`src/rtl/disp_wr_arbiter_pkg.sv`:
```
// Shared types for the display-memory write arbiter: address/data words,
// the arbiter FSM state and the default requester count.
package disp_wr_arbiter_pkg;

  localparam int DISP_ADDR_W     = 10;
  localparam int DISP_DATA_W     = 8;
  localparam int DISP_WR_NUM_REQ = 3;

  typedef logic [DISP_ADDR_W-1:0] disp_addr_t;
  typedef logic [DISP_DATA_W-1:0] disp_data_t;

  typedef enum logic {
    ARB   = 1'b0,
    CLEAR = 1'b1
  } disp_wr_state_t;

endpackage

```
`src/rtl/disp_rr_arbiter.sv`:
```
// Combinational round-robin picker: searches from ptr_i+1 (wrapping) and
// grants the first valid requester. The pointer register lives in the parent.
module disp_rr_arbiter #(
  parameter int NUM_REQ = 3,
  parameter int PTR_W   = (NUM_REQ > 1) ? $clog2(NUM_REQ) : 1
) (
  input  logic [NUM_REQ-1:0] valid_i,
  input  logic [PTR_W-1:0]   ptr_i,
  input  logic               en_i,
  output logic [NUM_REQ-1:0] grant_o,
  output logic [PTR_W-1:0]   grant_idx_o
);

  logic found;
  int   cand;

  // NOTE: every signal written here gets a default first, so no path leaves
  // a value unassigned and no latch is inferred.
  always_comb begin
    grant_o     = '0;
    grant_idx_o = '0;
    found       = 1'b0;
    cand        = 0;
    for (int i = 1; i <= NUM_REQ; i++) begin
      cand = (int'(ptr_i) + i) % NUM_REQ;
      if (en_i && !found && valid_i[cand]) begin
        found          = 1'b1;
        grant_o[cand]  = 1'b1;
        grant_idx_o    = PTR_W'(cand);
      end
    end
  end

endmodule

```
`src/rtl/disp_wr_arbiter.sv`:
```
// Shares the display write port between NUM_REQ writers plus a clear
// sequencer. Define DISP_WR_VBLANK_ONLY_EN to restrict writes to a window after eof_i.
module disp_wr_arbiter
  import disp_wr_arbiter_pkg::*;
#(
  parameter int NUM_REQ       = DISP_WR_NUM_REQ,
  parameter int WINDOW_CYCLES = 1024
) (
  input  logic               clk,
  input  logic               rst_n,
  input  logic [NUM_REQ-1:0] req_valid_i,
  output logic [NUM_REQ-1:0] req_ready_o,
  input  disp_addr_t         req_addr_i [NUM_REQ],
  input  disp_data_t         req_data_i [NUM_REQ],
  input  logic               clear_i,
  input  disp_addr_t         clear_base_i,
  input  disp_addr_t         clear_len_i,
  input  disp_data_t         clear_data_i,
  output logic               clear_busy_o,
  output logic               clear_done_o,
  input  logic               eof_i,
  output logic               wr_en_o,
  output disp_addr_t         wr_addr_o,
  output disp_data_t         wr_data_o
);

  localparam int PTR_W = $clog2(NUM_REQ);

  disp_wr_state_t   state_q, state_d;
  logic [PTR_W-1:0] ptr_q, ptr_d;
  disp_addr_t       base_q, base_d;
  disp_addr_t       len_q, len_d;
  disp_data_t       fill_q, fill_d;
  disp_addr_t       k_q, k_d;
  logic             wr_en_q, wr_en_d;
  disp_addr_t       wr_addr_q, wr_addr_d;
  disp_data_t       wr_data_q, wr_data_d;
  logic             done_q, done_d;

  logic             window_open;
  logic             clear_start;
  logic             arb_en;
  logic [PTR_W-1:0] grant_idx;

`ifdef DISP_WR_VBLANK_ONLY_EN
  localparam int WIN_W = $clog2(WINDOW_CYCLES + 1);
  logic [WIN_W-1:0] win_q, win_d;

  always_comb begin
    win_d = win_q;
    if (eof_i)              win_d = WIN_W'(WINDOW_CYCLES);
    else if (win_q != '0)   win_d = win_q - WIN_W'(1);
  end

  always_ff @(posedge clk or negedge rst_n) begin
    if (!rst_n) win_q <= '0;
    else        win_q <= win_d;
  end

  assign window_open = (win_q != '0);
`else
  logic unused_window;
  assign unused_window = eof_i ^ (WINDOW_CYCLES > 0);
  assign window_open   = 1'b1;
`endif

  // A clear request pre-empts any grant in the cycle it arrives.
  assign clear_start = (state_q == ARB) && clear_i && (clear_len_i != '0);
  assign arb_en      = (state_q == ARB) && window_open && !clear_start;

  disp_rr_arbiter #(
    .NUM_REQ (NUM_REQ),
    .PTR_W   (PTR_W)
  ) u_rr (
    .valid_i     (req_valid_i),
    .ptr_i       (ptr_q),
    .en_i        (arb_en),
    .grant_o     (req_ready_o),
    .grant_idx_o (grant_idx)
  );

  always_comb begin
    state_d   = state_q;
    ptr_d     = ptr_q;
    base_d    = base_q;
    len_d     = len_q;
    fill_d    = fill_q;
    k_d       = k_q;
    wr_en_d   = 1'b0;
    wr_addr_d = wr_addr_q;
    wr_data_d = wr_data_q;
    done_d    = 1'b0;
    unique case (state_q)
      ARB: begin
        if (clear_start) begin
          base_d  = clear_base_i;
          len_d   = clear_len_i;
          fill_d  = clear_data_i;
          k_d     = '0;
          state_d = CLEAR;
        end else if (req_ready_o != '0) begin
          wr_en_d   = 1'b1;
          wr_addr_d = req_addr_i[grant_idx];
          wr_data_d = req_data_i[grant_idx];
          ptr_d     = grant_idx;
        end
      end
      CLEAR: begin
        if (window_open) begin
          wr_en_d   = 1'b1;
          wr_addr_d = base_q + k_q;
          wr_data_d = fill_q;
          if (k_q == len_q - disp_addr_t'(1)) begin
            state_d = ARB;
            done_d  = 1'b1;
          end else begin
            k_d = k_q + disp_addr_t'(1);
          end
        end
      end
      default: state_d = ARB;
    endcase
  end

  // NOTE: sequential state uses non-blocking assignments only, so every flop
  // samples the pre-edge value of every other flop.
  always_ff @(posedge clk or negedge rst_n) begin
    if (!rst_n) begin
      state_q   <= ARB;
      ptr_q     <= PTR_W'(NUM_REQ - 1);
      base_q    <= '0;
      len_q     <= '0;
      fill_q    <= '0;
      k_q       <= '0;
      wr_en_q   <= 1'b0;
      wr_addr_q <= '0;
      wr_data_q <= '0;
      done_q    <= 1'b0;
    end else begin
      state_q   <= state_d;
      ptr_q     <= ptr_d;
      base_q    <= base_d;
      len_q     <= len_d;
      fill_q    <= fill_d;
      k_q       <= k_d;
      wr_en_q   <= wr_en_d;
      wr_addr_q <= wr_addr_d;
      wr_data_q <= wr_data_d;
      done_q    <= done_d;
    end
  end

  assign clear_busy_o = (state_q == CLEAR);
  assign clear_done_o = done_q;
  assign wr_en_o      = wr_en_q;
  assign wr_addr_o    = wr_addr_q;
  assign wr_data_o    = wr_data_q;

endmodule

```
`config.mk`:
```
export PLATFORM = asap7
export DESIGN_NAME = disp_wr_arbiter
export DESIGN_NICKNAME = d
export VERILOG_FILES = /design/src/rtl/disp_wr_arbiter_pkg.sv /design/src/rtl/disp_rr_arbiter.sv /design/src/rtl/disp_wr_arbiter.sv
export SDC_FILE = /design/constraint.sdc
export NUM_CORES = 1
export LEC_CHECK = 0
export BUFFER_PORTS_ARGS = -buffer_cell BUFx4_ASAP7_75t_R
export CORE_MARGIN = 1
export CORE_UTILIZATION = 56
export CORNER = TC
export DETAILED_ROUTE_END_ITERATION = 16
export PLACE_DENSITY = 0.88
export SKIP_CTS_REPAIR_TIMING = 1
export SLEW_MARGIN = 25
export SYNTH_ARGS = -nofsm -noshare
export SYNTH_HDL_FRONTEND = slang
export SYNTH_SLANG_ARGS = --single-unit
```
`constraint.sdc`:
```
# times in ps, capacitances in fF
create_clock -name clk -period 447 [get_ports clk]
set_input_delay 89.4 -clock clk [delete_from_list [all_inputs] [get_ports clk]]
set_output_delay 89.4 -clock clk [all_outputs]
set_load 5 [all_outputs]
```
==> results by group, run 1 <==
Outcome
  – Outcome: finished clean

STA
  – Least-Margin Pin Slew: 165 ps
  – Final setup margin: 19.6 ps
  – Tmin final: 427 ps
  – Hold Vio Cnt, Final: 0
  – Finish-stage setup viols: 0
  – Relative slew slack: 0.484
  – Fin Clk Skew: 5.84 ps
  – Fin crit share: 0.956
  – RSZ-0062 raised after global routing: false
  – Hold WS: 41.7 ps
  – Fin Setup TNS: 0 ps
  – FMAX: 2.34 GHz
  – Slew Viols, Final: 0

Synth
  – Main synth FF type: DFFASRHQNx1
  – Yosys warning count: 1
  – Async SR Flop Fraction: 1.00
  – #FFs+latches synth: 61
  – Area leader, netlist: DFFASRHQNx1
  – Seq/Total Area, Yosys: 0.372
  – Synth Area per Inst: 0.137 um2
  – Distinct cells, synth: 44
  – Syn Inst Count: 454
  – Synthesized cell area: 62.2 um2
  – Post-synth top area share: 0.372
  – Main area contributors after synthesis: DFFASRHQNx1 (37%), AO21x1 (12%), XNOR2x2 (4.9%)

Pwr
  – P_sw: 73.0 uW
  – Gate power share: 0.137
  – Clock network fraction of total power: 0.422
  – Pwr Total: 274 uW
  – Seq pwr share: 0.441
  – Pwr dens: 3490 nW/um2
  – Internal Power: 201 uW
  – Cell leakage power: 0.0767 uW
  – Net Sw Frac: 0.266
  – Peak VDD IR: 1.72 mV

Final layout
  – Antenna Diode Count: 0
  – Area Growth Syn to Fin: 26.4%
  – Fraction of layout cells with a size suffix above 1: 0.390
  – # nets final: 711

CTS
  – CTS Sinks: 61
  – Buffer depth of the longest clock path: 2
  – CTS tree: built
  – CTS Buf Count: 9
  – Clock transition at path regs: 34 ps
  – Max H-tree Level: 3
  – Skew-Pair Late Insertion Delay: 63 ps
  – Clk root buf: BUFx2

Placement
  – Pre-CTS WS: 30.8 ps
  – HPWL Detailed: 1.03 mm
  – IO buf count: 111
  – Placer Congestion: 0.554

Global routing
  – Vias in the first global route: 4661
  – Total track usage: 0.106
  – GR Overflow Total: 0
  – Global-route wire length before repair: 2.14 mm
  – Largest net degree at the start of global routing: 62

Floorplan
  – I/O pin cnt: 113
  – Core area: 107 um2
  – Die extent in x: 12.5 um
  – Cell Rows: 38
  – Die area: 157 um2
  – Starting Density: 0.579
  – Die height: 12.5 um

Detailed routing
  – Drt via density: 6.83
  – Drt first pass iters: 4
  – Antenna-violating nets left: 0
  – Initial DRC count: 127
  – Total number of vias: 4785
  – Total wire length: 1.32 mm
  – Routed len/inst: 1.88 um
  – DRC: 0

Critical path
  – Crit path max fanout: 19
  – Worst Path Required: 358 ps
  – WS Path Type: reg2out
  – Worst EP arrival: 338 ps
  – Element type at the critical path start: register
  – CP endpoint kind: output pin

Min path
  – Tightest Hold Check Type: in2async

Job
  – Max-cap viol count: 0
==> per-stage QoR <==
| step | instance area (um2) | util | cells |
|---|---|---|---|
| 6_report | 78.6 | 0.731 | 701 |
| 5_1_grt | 78.6 | 0.731 | 701 |
| 4_1_cts | 78.4 | 0.730 | 699 |
| 3_5_place_dp | 76.8 | 0.714 | 683 |
| 3_3_place_gp | 76.8 | 0.714 | 683 |
| 2_1_floorplan | 64.8 | - | 514 |
==> area by class of cell <==
class                      instances  area, um2
multi-input combinational        312       33.9
fill                             523       28.9
sequential                        61       23.1
timing repair buffer             127       12.8
tie                               61       2.67
tap                               76       2.22
inverter                          48       2.19
clock buffer                      14       1.49
clock inverter                     2      0.146
==> cell usage after synthesis, types with 8 or more instances <==
master        n
XOR2x2        8
OR3x1        12
XNOR2x2      19
OAI21x1       8
AO21x1       88
AOI21x1      16
AND3x1       13
OA21x2       11
DFFASRHQNx1  61
INVx1        45
OR2x2        10
NOR2x1       19
BUFx2        24
NAND2x1      15
AND2x2       29
OAI22x1      16
==> worst max-delay path, cell delays in order, from the launching register on <==
cell and delay, ps:
DFFASRHQNx1 72, INVx1 27, OA211x2 45, OR5x1 54, BUFx6f 28, INVx2 14, BUFx4 30
==> layer usage <==
| metal | vias to the layer above | routed length [um] | global-route usage | part of all wire |
|---|---|---|---|---|
| M6 | 0 | 0 | 0 | 0 |
| M4 | 63 | 178 | 0.0271 | 0.13 |
| M2 | 2551 | 430 | 0.239 | 0.33 |
| M7 | - | 0 | 0 | 0 |
| M5 | 0 | 58 | 0.0385 | 0.044 |
| M3 | 344 | 653 | 0.218 | 0.49 |
| M1 | 1827 | - | - | - |
==> path summary, 6_finish.rpt <==
kind                            startpoint              to  slack (ps)  cells past startpoint
setup / recovery                  ptr_q[0]  req_ready_o[1]          20                      6
hold reg to reg               wr_data_o[1]    wr_data_o[1]          55                      1
hold / removal                       rst_n    wr_data_o[7]          42                      1
max in group asynchronous            rst_n        ptr_q[1]         314                      1
setup reg to reg                    k_q[1]    wr_addr_o[9]          43                     11
min in group clk           clear_data_i[0]       fill_q[0]          48                      2
==> cell families (layout without fill, tap and decap cells) <==
group                      count (synthesis)  in the layout  share of synthesized area
buffers and inverters                     80            191                     0.0821
AOI/OAI and AO/OA                        166            166                      0.292
and+or+nand+nor                          114            114                      0.170
adders and majority gates                  5              5                     0.0129
other                                      1             61                   0.000703
xor gates and xnor gates                  27             27                     0.0696
DFF                                       61             61                      0.372
==> sequential cells by signal, indices dropped and copies added, names as in the netlist, 2 cells and up <==
register   count
base_q        10
k_q           10
len_q         10
wr_addr_o     10
fill_q         8
wr_data_o      8
ptr_q          2
==> layout by cell type, fill, tap and decap left out, types with 12 or more instances in the layout <==
master and instances:
BUFx4 111, XNOR2x2 19, AO21x1 88, OAI22x1 16, INVx1 45, AND2x2 29, DFFASRHQNx1 61, AOI21x1 16
OR3x1 12, NOR2x1 19, BUFx3 14, NAND2x1 15, AND3x1 13, TIEHIx1 61
==> power groups by stage <==
stage | Sequential, uW | Combinational [uW] | Clock (uW)
CTS | 121 | 36.9 | 116
global route | 121 | 39.3 | 122
finish | 121 | 37.6 | 116
detailed placement | 125 | 36.8 | 0
floorplan | 125 | 11.8 | 0
global placement | 125 | 36.3 | 0
Note: power is estimated with default switching activity, not from simulation.
==> inputs of run 2 (changes only) <==
--- a/config.mk
+++ b/config.mk
@@ -10,6 +10,8 @@
 export CORE_UTILIZATION = 56
 export CORNER = TC
 export DETAILED_ROUTE_END_ITERATION = 16
+export GPL_TIMING_DRIVEN = 0
+export HOLD_SLACK_MARGIN = 2.0
 export PLACE_DENSITY = 0.88
 export SKIP_CTS_REPAIR_TIMING = 1
 export SLEW_MARGIN = 25
==> constraint.sdc (replaced) <==
# times in ps, capacitances in fF
create_clock -name clk -period 406 [get_ports clk]
set_input_delay 81.2 -clock clk [delete_from_list [all_inputs] [get_ports clk]]
set_output_delay 81.2 -clock clk [all_outputs]
set_load 5 [all_outputs]
==> run 2 against run 1 <==
  * Global-route usage increased by 0.30 points
  * Hold slack worse by 10 ps
  * Clock power increased by 5%
  * Critical path type is now reg2reg
  * Design area up 3.6%
  * Die area is the same
  * Core utilization increased by 2.6 points
  * Combinational power is 12% higher
  * Critical path depth up 5
  * Largest power group unchanged
  * Flip-flop and latch count stayed put
==> results by group, run 2 (synthesis gave the netlist of run 1 again) <==
Outcome
  – Outcome: finished clean

CTS
  – Clock transition at path regs: 34 ps
  – Skew-Pair Late Insertion Delay: 62 ps
  – CTS tree: built
  – Max H-tree Level: 3
  – Buffer depth of the longest clock path: 2
  – Clk root buf: BUFx2
  – CTS Sinks: 61
  – CTS Buf Count: 9

STA
  – Least-Margin Pin Slew: 162 ps
  – Hold Vio Cnt, Final: 0
  – Finish-stage setup viols: 0
  – RSZ-0062 raised after global routing: true
  – Slew Viols, Final: 0
  – Hold WS: 31.3 ps
  – Fin crit share: 0.989
  – Fin Clk Skew: 6.20 ps
  – Relative slew slack: 0.493
  – Tmin final: 402 ps
  – FMAX: 2.49 GHz

Floorplan
  – Die area: 157 um2
  – I/O pin cnt: 113
  – Core area: 107 um2
  – Cell Rows: 38
  – Die height: 12.5 um
  – Starting Density: 0.579
  – Die extent in x: 12.5 um

Detailed routing
  – Routed len/inst: 1.91 um
  – Antenna-violating nets left: 0
  – Drt via density: 6.81
  – Drt first pass iters: 4
  – Initial DRC count: 94
  – DRC: 0
  – Total wire length: 1.39 mm
  – Total number of vias: 4964

Critical path
  – Worst Path Required: 450 ps
  – WS Path Type: reg2reg
  – CP endpoint kind: register
  – Worst EP arrival: 446 ps
  – Element type at the critical path start: register
  – Crit path max fanout: 4

Global routing
  – GR Overflow Total: 0
  – Vias in the first global route: 4723
  – Largest net degree at the start of global routing: 62
  – Total track usage: 0.109
  – Global-route wire length before repair: 2.19 mm

Placement
  – Placed cell count: 701
  – HPWL Detailed: 1.10 mm
  – Placer Congestion: 0.569
  – IO buf count: 111

Job
  – Max-cap viol count: 0

Pwr
  – Internal Power: 216 uW
  – P_sw: 80.6 uW
  – Cell leakage power: 0.0833 uW
  – Net Sw Frac: 0.271
  – Seq pwr share: 0.449
  – Clock network fraction of total power: 0.410
  – Pwr dens: 3650 nW/um2
  – Gate power share: 0.142
  – Peak VDD IR: 1.84 mV

Final layout
  – Fraction of layout cells with a size suffix above 1: 0.423
  – Commonest cells after routing, fill and taps aside: BUFx4 (109), AO21x1 (88), DFFASRHQNx1 (61), TIEHIx1 (61), INVx1 (42)
  – # nets final: 740
  – Area Growth Syn to Fin: 30.9%
  – Most common cell after layout, fill and taps aside: BUFx4
  – Core Util, Final: 0.757
  – Finished Layout Cells: 729
  – Antenna Diode Count: 0

Min path
  – Tightest Hold Check Type: in2async
==> run 2: cell count changes in the layout (fill, tap and decap cells not counted), sizes merged <==
| cell | before | now |
|---|---|---|
| BUF | 141 | 169 |
==> run 2: power by group through the flow <==
stage | clock [uW] | combinational (uW) | sequential [uW]
final | 122 | 42.1 | 133
after global routing | 128 | 43.9 | 133
after CTS | 122 | 40.7 | 133
after detailed placement | 0 | 40.5 | 138
after global placement | 0 | 40.1 | 138
after floorplan | 0 | 13.0 | 138
==> run 2: layout make-up <==
cell class | instances | area [um2]
multi-input cells | 312 | 34.0
fillers | 536 | 26.1
flip-flops and latches | 61 | 23.1
repair buffers | 125 | 12.6
plain buffers | 31 | 3.03
tie cells | 61 | 2.67
inverters | 48 | 2.27
well taps | 76 | 2.22
clock buffers | 13 | 1.34
clock inverters | 2 | 0.160
==> run 2: path summary, 6_finish.rpt <==
check / start / to / slack, ps / depth (start not counted)
setup / recovery: k_q[1] / wr_addr_o[9] / 4 / 11
hold / removal: rst_n / wr_data_o[0] / 31 / 1
setup reg to reg: k_q[1] / wr_addr_o[9] / 4 / 11
hold reg to reg: wr_data_o[5] / wr_data_o[5] / 55 / 1
max in group asynchronous: rst_n / ptr_q[1] / 286 / 1
min in group clk: clear_data_i[0] / fill_q[0] / 40 / 2
==> run 2: metrics by stage <==
step / setup slack, ps / TNS (ps) / instance area (um2) / power [uW]
finish: 4.45 / 0 / 81.4 / 297
global placement: -17.1 / -32.3 / 78.4 / 178
detailed placement: -19.9 / -39.8 / 78.4 / 178
floorplan: 2.24 / 0 / 64.8 / 151
global route: -4.09 / -4.75 / 81.4 / 305
CTS: -49.2 / -88.5 / 79.9 / 296
==> run 2: layer usage <==
layer  wire, um  global-route usage
M2          456               0.241
M3          695               0.230
M4          184              0.0302
M5           55              0.0339
M6            0                   0
M7            0                   0
==> run 2: critical path, stage by stage (launching register included) <==
cell,delay (ps)
DFFASRHQNx1,79
INVx2,23
FAx1,27
INVx1,20
FAx1,29
MAJx2,42
OA221x2,35
OR3x1,29
OA211x2,35
XNOR2x2,27
AO21x1,22
OAI22x1,14
==> inputs of run 3 (changes only) <==
--- a/config.mk
+++ b/config.mk
@@ -7,12 +7,12 @@
 export LEC_CHECK = 0
 export BUFFER_PORTS_ARGS = -buffer_cell BUFx4_ASAP7_75t_R
 export CORE_MARGIN = 1
-export CORE_UTILIZATION = 56
+export CORE_UTILIZATION = 60
 export CORNER = TC
 export DETAILED_ROUTE_END_ITERATION = 16
 export GPL_TIMING_DRIVEN = 0
 export HOLD_SLACK_MARGIN = 2.0
-export PLACE_DENSITY = 0.88
+export PLACE_DENSITY = 0.93
 export SKIP_CTS_REPAIR_TIMING = 1
 export SLEW_MARGIN = 25
 export SYNTH_ARGS = -nofsm -noshare
==> constraint.sdc (replaced) <==
# times in ps, capacitances in fF
create_clock -name clk -period 480 [get_ports clk]
set_input_delay 96 -clock clk [delete_from_list [all_inputs] [get_ports clk]]
set_output_delay 96 -clock clk [all_outputs]
set_load 5 [all_outputs]
==> run 3 against run 2 <==
  * Flip-flop and latch count stayed put
  * Critical path type is now reg2out
  * Cell count is 2.1% lower
  * Design area decreased by 1.9%
  * Clock skew is 0.76 ps lower
  * Setup slack better by 11 ps
==> results by group, run 3 (synthesis gave the netlist of run 1 again) <==
Outcome
  – Outcome: finished clean

Final layout
  – Core Util, Final: 0.788
  – Area Growth Syn to Fin: 28.4%
  – Final Cell Area: 79.9 um2
  – Most common cell after layout, fill and taps aside: BUFx4
  – Antenna Diode Count: 0
  – Commonest cells after routing, fill and taps aside: BUFx4 (111), AO21x1 (88), DFFASRHQNx1 (61), TIEHIx1 (61), INVx1 (45)
  – Finished Layout Cells: 714
  – Fraction of layout cells with a size suffix above 1: 0.405
  – # nets final: 728

Placement
  – Placed cell count: 699
  – Placed cell area: 78.3 um2
  – HPWL Detailed: 1.10 mm
  – IO buf count: 111
  – Placer Congestion: 0.572

Global routing
  – Largest net degree at the start of global routing: 62
  – Total track usage: 0.118
  – Global-route wire length before repair: 2.30 mm
  – Vias in the first global route: 4703
  – GR Overflow Total: 0

STA
  – Hold Vio Cnt, Final: 0
  – Relative slew slack: 0.524
  – Fin Clk Skew: 5.44 ps
  – Finish-stage setup viols: 0
  – FMAX: 2.15 GHz
  – Tmin final: 464 ps
  – Fin crit share: 0.967
  – RSZ-0062 raised after global routing: false
  – Least-Margin Pin Slew: 152 ps
  – Hold WS: 53.6 ps
  – Fin Setup TNS: 0 ps
  – Slew Viols, Final: 0

Floorplan
  – I/O pin cnt: 113
  – Cell Rows: 37
  – Die area: 148 um2
  – Core area: 101 um2
  – Starting Density: 0.613
  – Die extent in x: 12.2 um
  – Die height: 12.2 um

Critical path
  – Setup slack, reg-to-reg: 47 ps
  – WS Path Type: reg2out
  – CP endpoint kind: output pin
  – Slowest stage delay, CP: 74 ps
  – R2R Path Start: k_q[1]
  – CP Buf/Inv Count: 5
  – RR Endpoint: wr_addr_o[9]
  – Worst EP arrival: 368 ps
  – Crit path max fanout: 10
  – Most common cell type on the critical path: BUFx3
  – Worst Path Required: 384 ps
  – Critical Path Start: ptr_q[0]
  – Crit path to: req_ready_o[1]
  – Critical path depth in cells: 7
  – Element type at the critical path start: register
  – CP delay by family, top: buffers and inverters
  – Critical-path cell list: INVx1 > OA211x2 > OR5x1 > BUFx3 > INVx2 > BUFx3 > BUFx4
  – Critical path's slowest cell: DFFASRHQNx1
  – R2R depth: 11

CTS
  – Clk root buf: BUFx2
  – CTS Buf Count: 9
  – CTS Sinks: 61
  – Buffer depth of the longest clock path: 2
  – Skew-Pair Late Insertion Delay: 61 ps
  – Clock transition at path regs: 32 ps
  – CTS tree: built
  – Max H-tree Level: 3

Detailed routing
  – Total number of vias: 4959
  – Initial DRC count: 86
  – M3 wire len: 702 um
  – Antenna-violating nets left: 0
  – Routed wl M4: 189 um
  – Total wire length: 1.41 mm
  – Wl on M2: 457 um
  – Drt first pass iters: 4
  – DRC: 0
  – Drt via density: 6.95
  – Routed len/inst: 1.97 um

Pwr
  – Pwr dens: 3150 nW/um2
  – Peak VDD IR: 1.73 mV
  – Cell leakage power: 0.0797 uW

Job
  – Max-cap viol count: 0

Min path
  – Tightest Hold Check Type: in2async
[run 3: changes by cell type in the layout (fill, tap and decap cells not counted), sizes merged]
cell	change
BUF	-11
INV	-2
[run 3: worst min path at each step]
stage / to / cells after the start / startpoint
5_1_grt: base_q[8] / 2 / clear_base_i[8]
6_report: wr_addr_o[9] / 1 / rst_n
4_1_cts: wr_addr_o[7] / 1 / wr_addr_o[7]
3_3_place_gp: wr_data_o[6] / 1 / wr_data_o[6]
3_5_place_dp: wr_addr_o[1] / 1 / wr_addr_o[1]
2_1_floorplan: wr_addr_o[0] / 1 / wr_addr_o[0]
[run 3: through the flow]
stage,total power [uW],setup slack (ps)
2_1_floorplan,128,76.2
3_3_place_gp,151,29.2
3_5_place_dp,151,25.2
4_1_cts,251,11.9
5_1_grt,257,1.08
6_report,252,15.8
[run 3: power breakdown]
group / switching (uW) / internal [uW] / leakage [uW]
Clock: 52.0 / 51.9 / 0.00177
Combinational: 13.4 / 21.4 / 0.0666
Sequential: 0.339 / 112 / 0.0113
[run 3: per-layer routing]
layer,GRT usage,part of all wire,up-vias
M5,0.0348,0.041,0
M7,0,0,-
M6,0,0,0
M1,-,-,1860
M3,0.245,0.50,406
M4,0.0249,0.13,70
M2,0.272,0.32,2623
[run 3: area by class of cell]
type	count	area, um2
plain buffers	32	2.92
flip-flops and latches	61	23.1
multi-input cells	312	33.9
tie cells	61	2.67
fillers	497	21.5
well taps	74	2.16
repair buffers	112	11.4
clock buffers	14	1.49
inverters	48	2.19
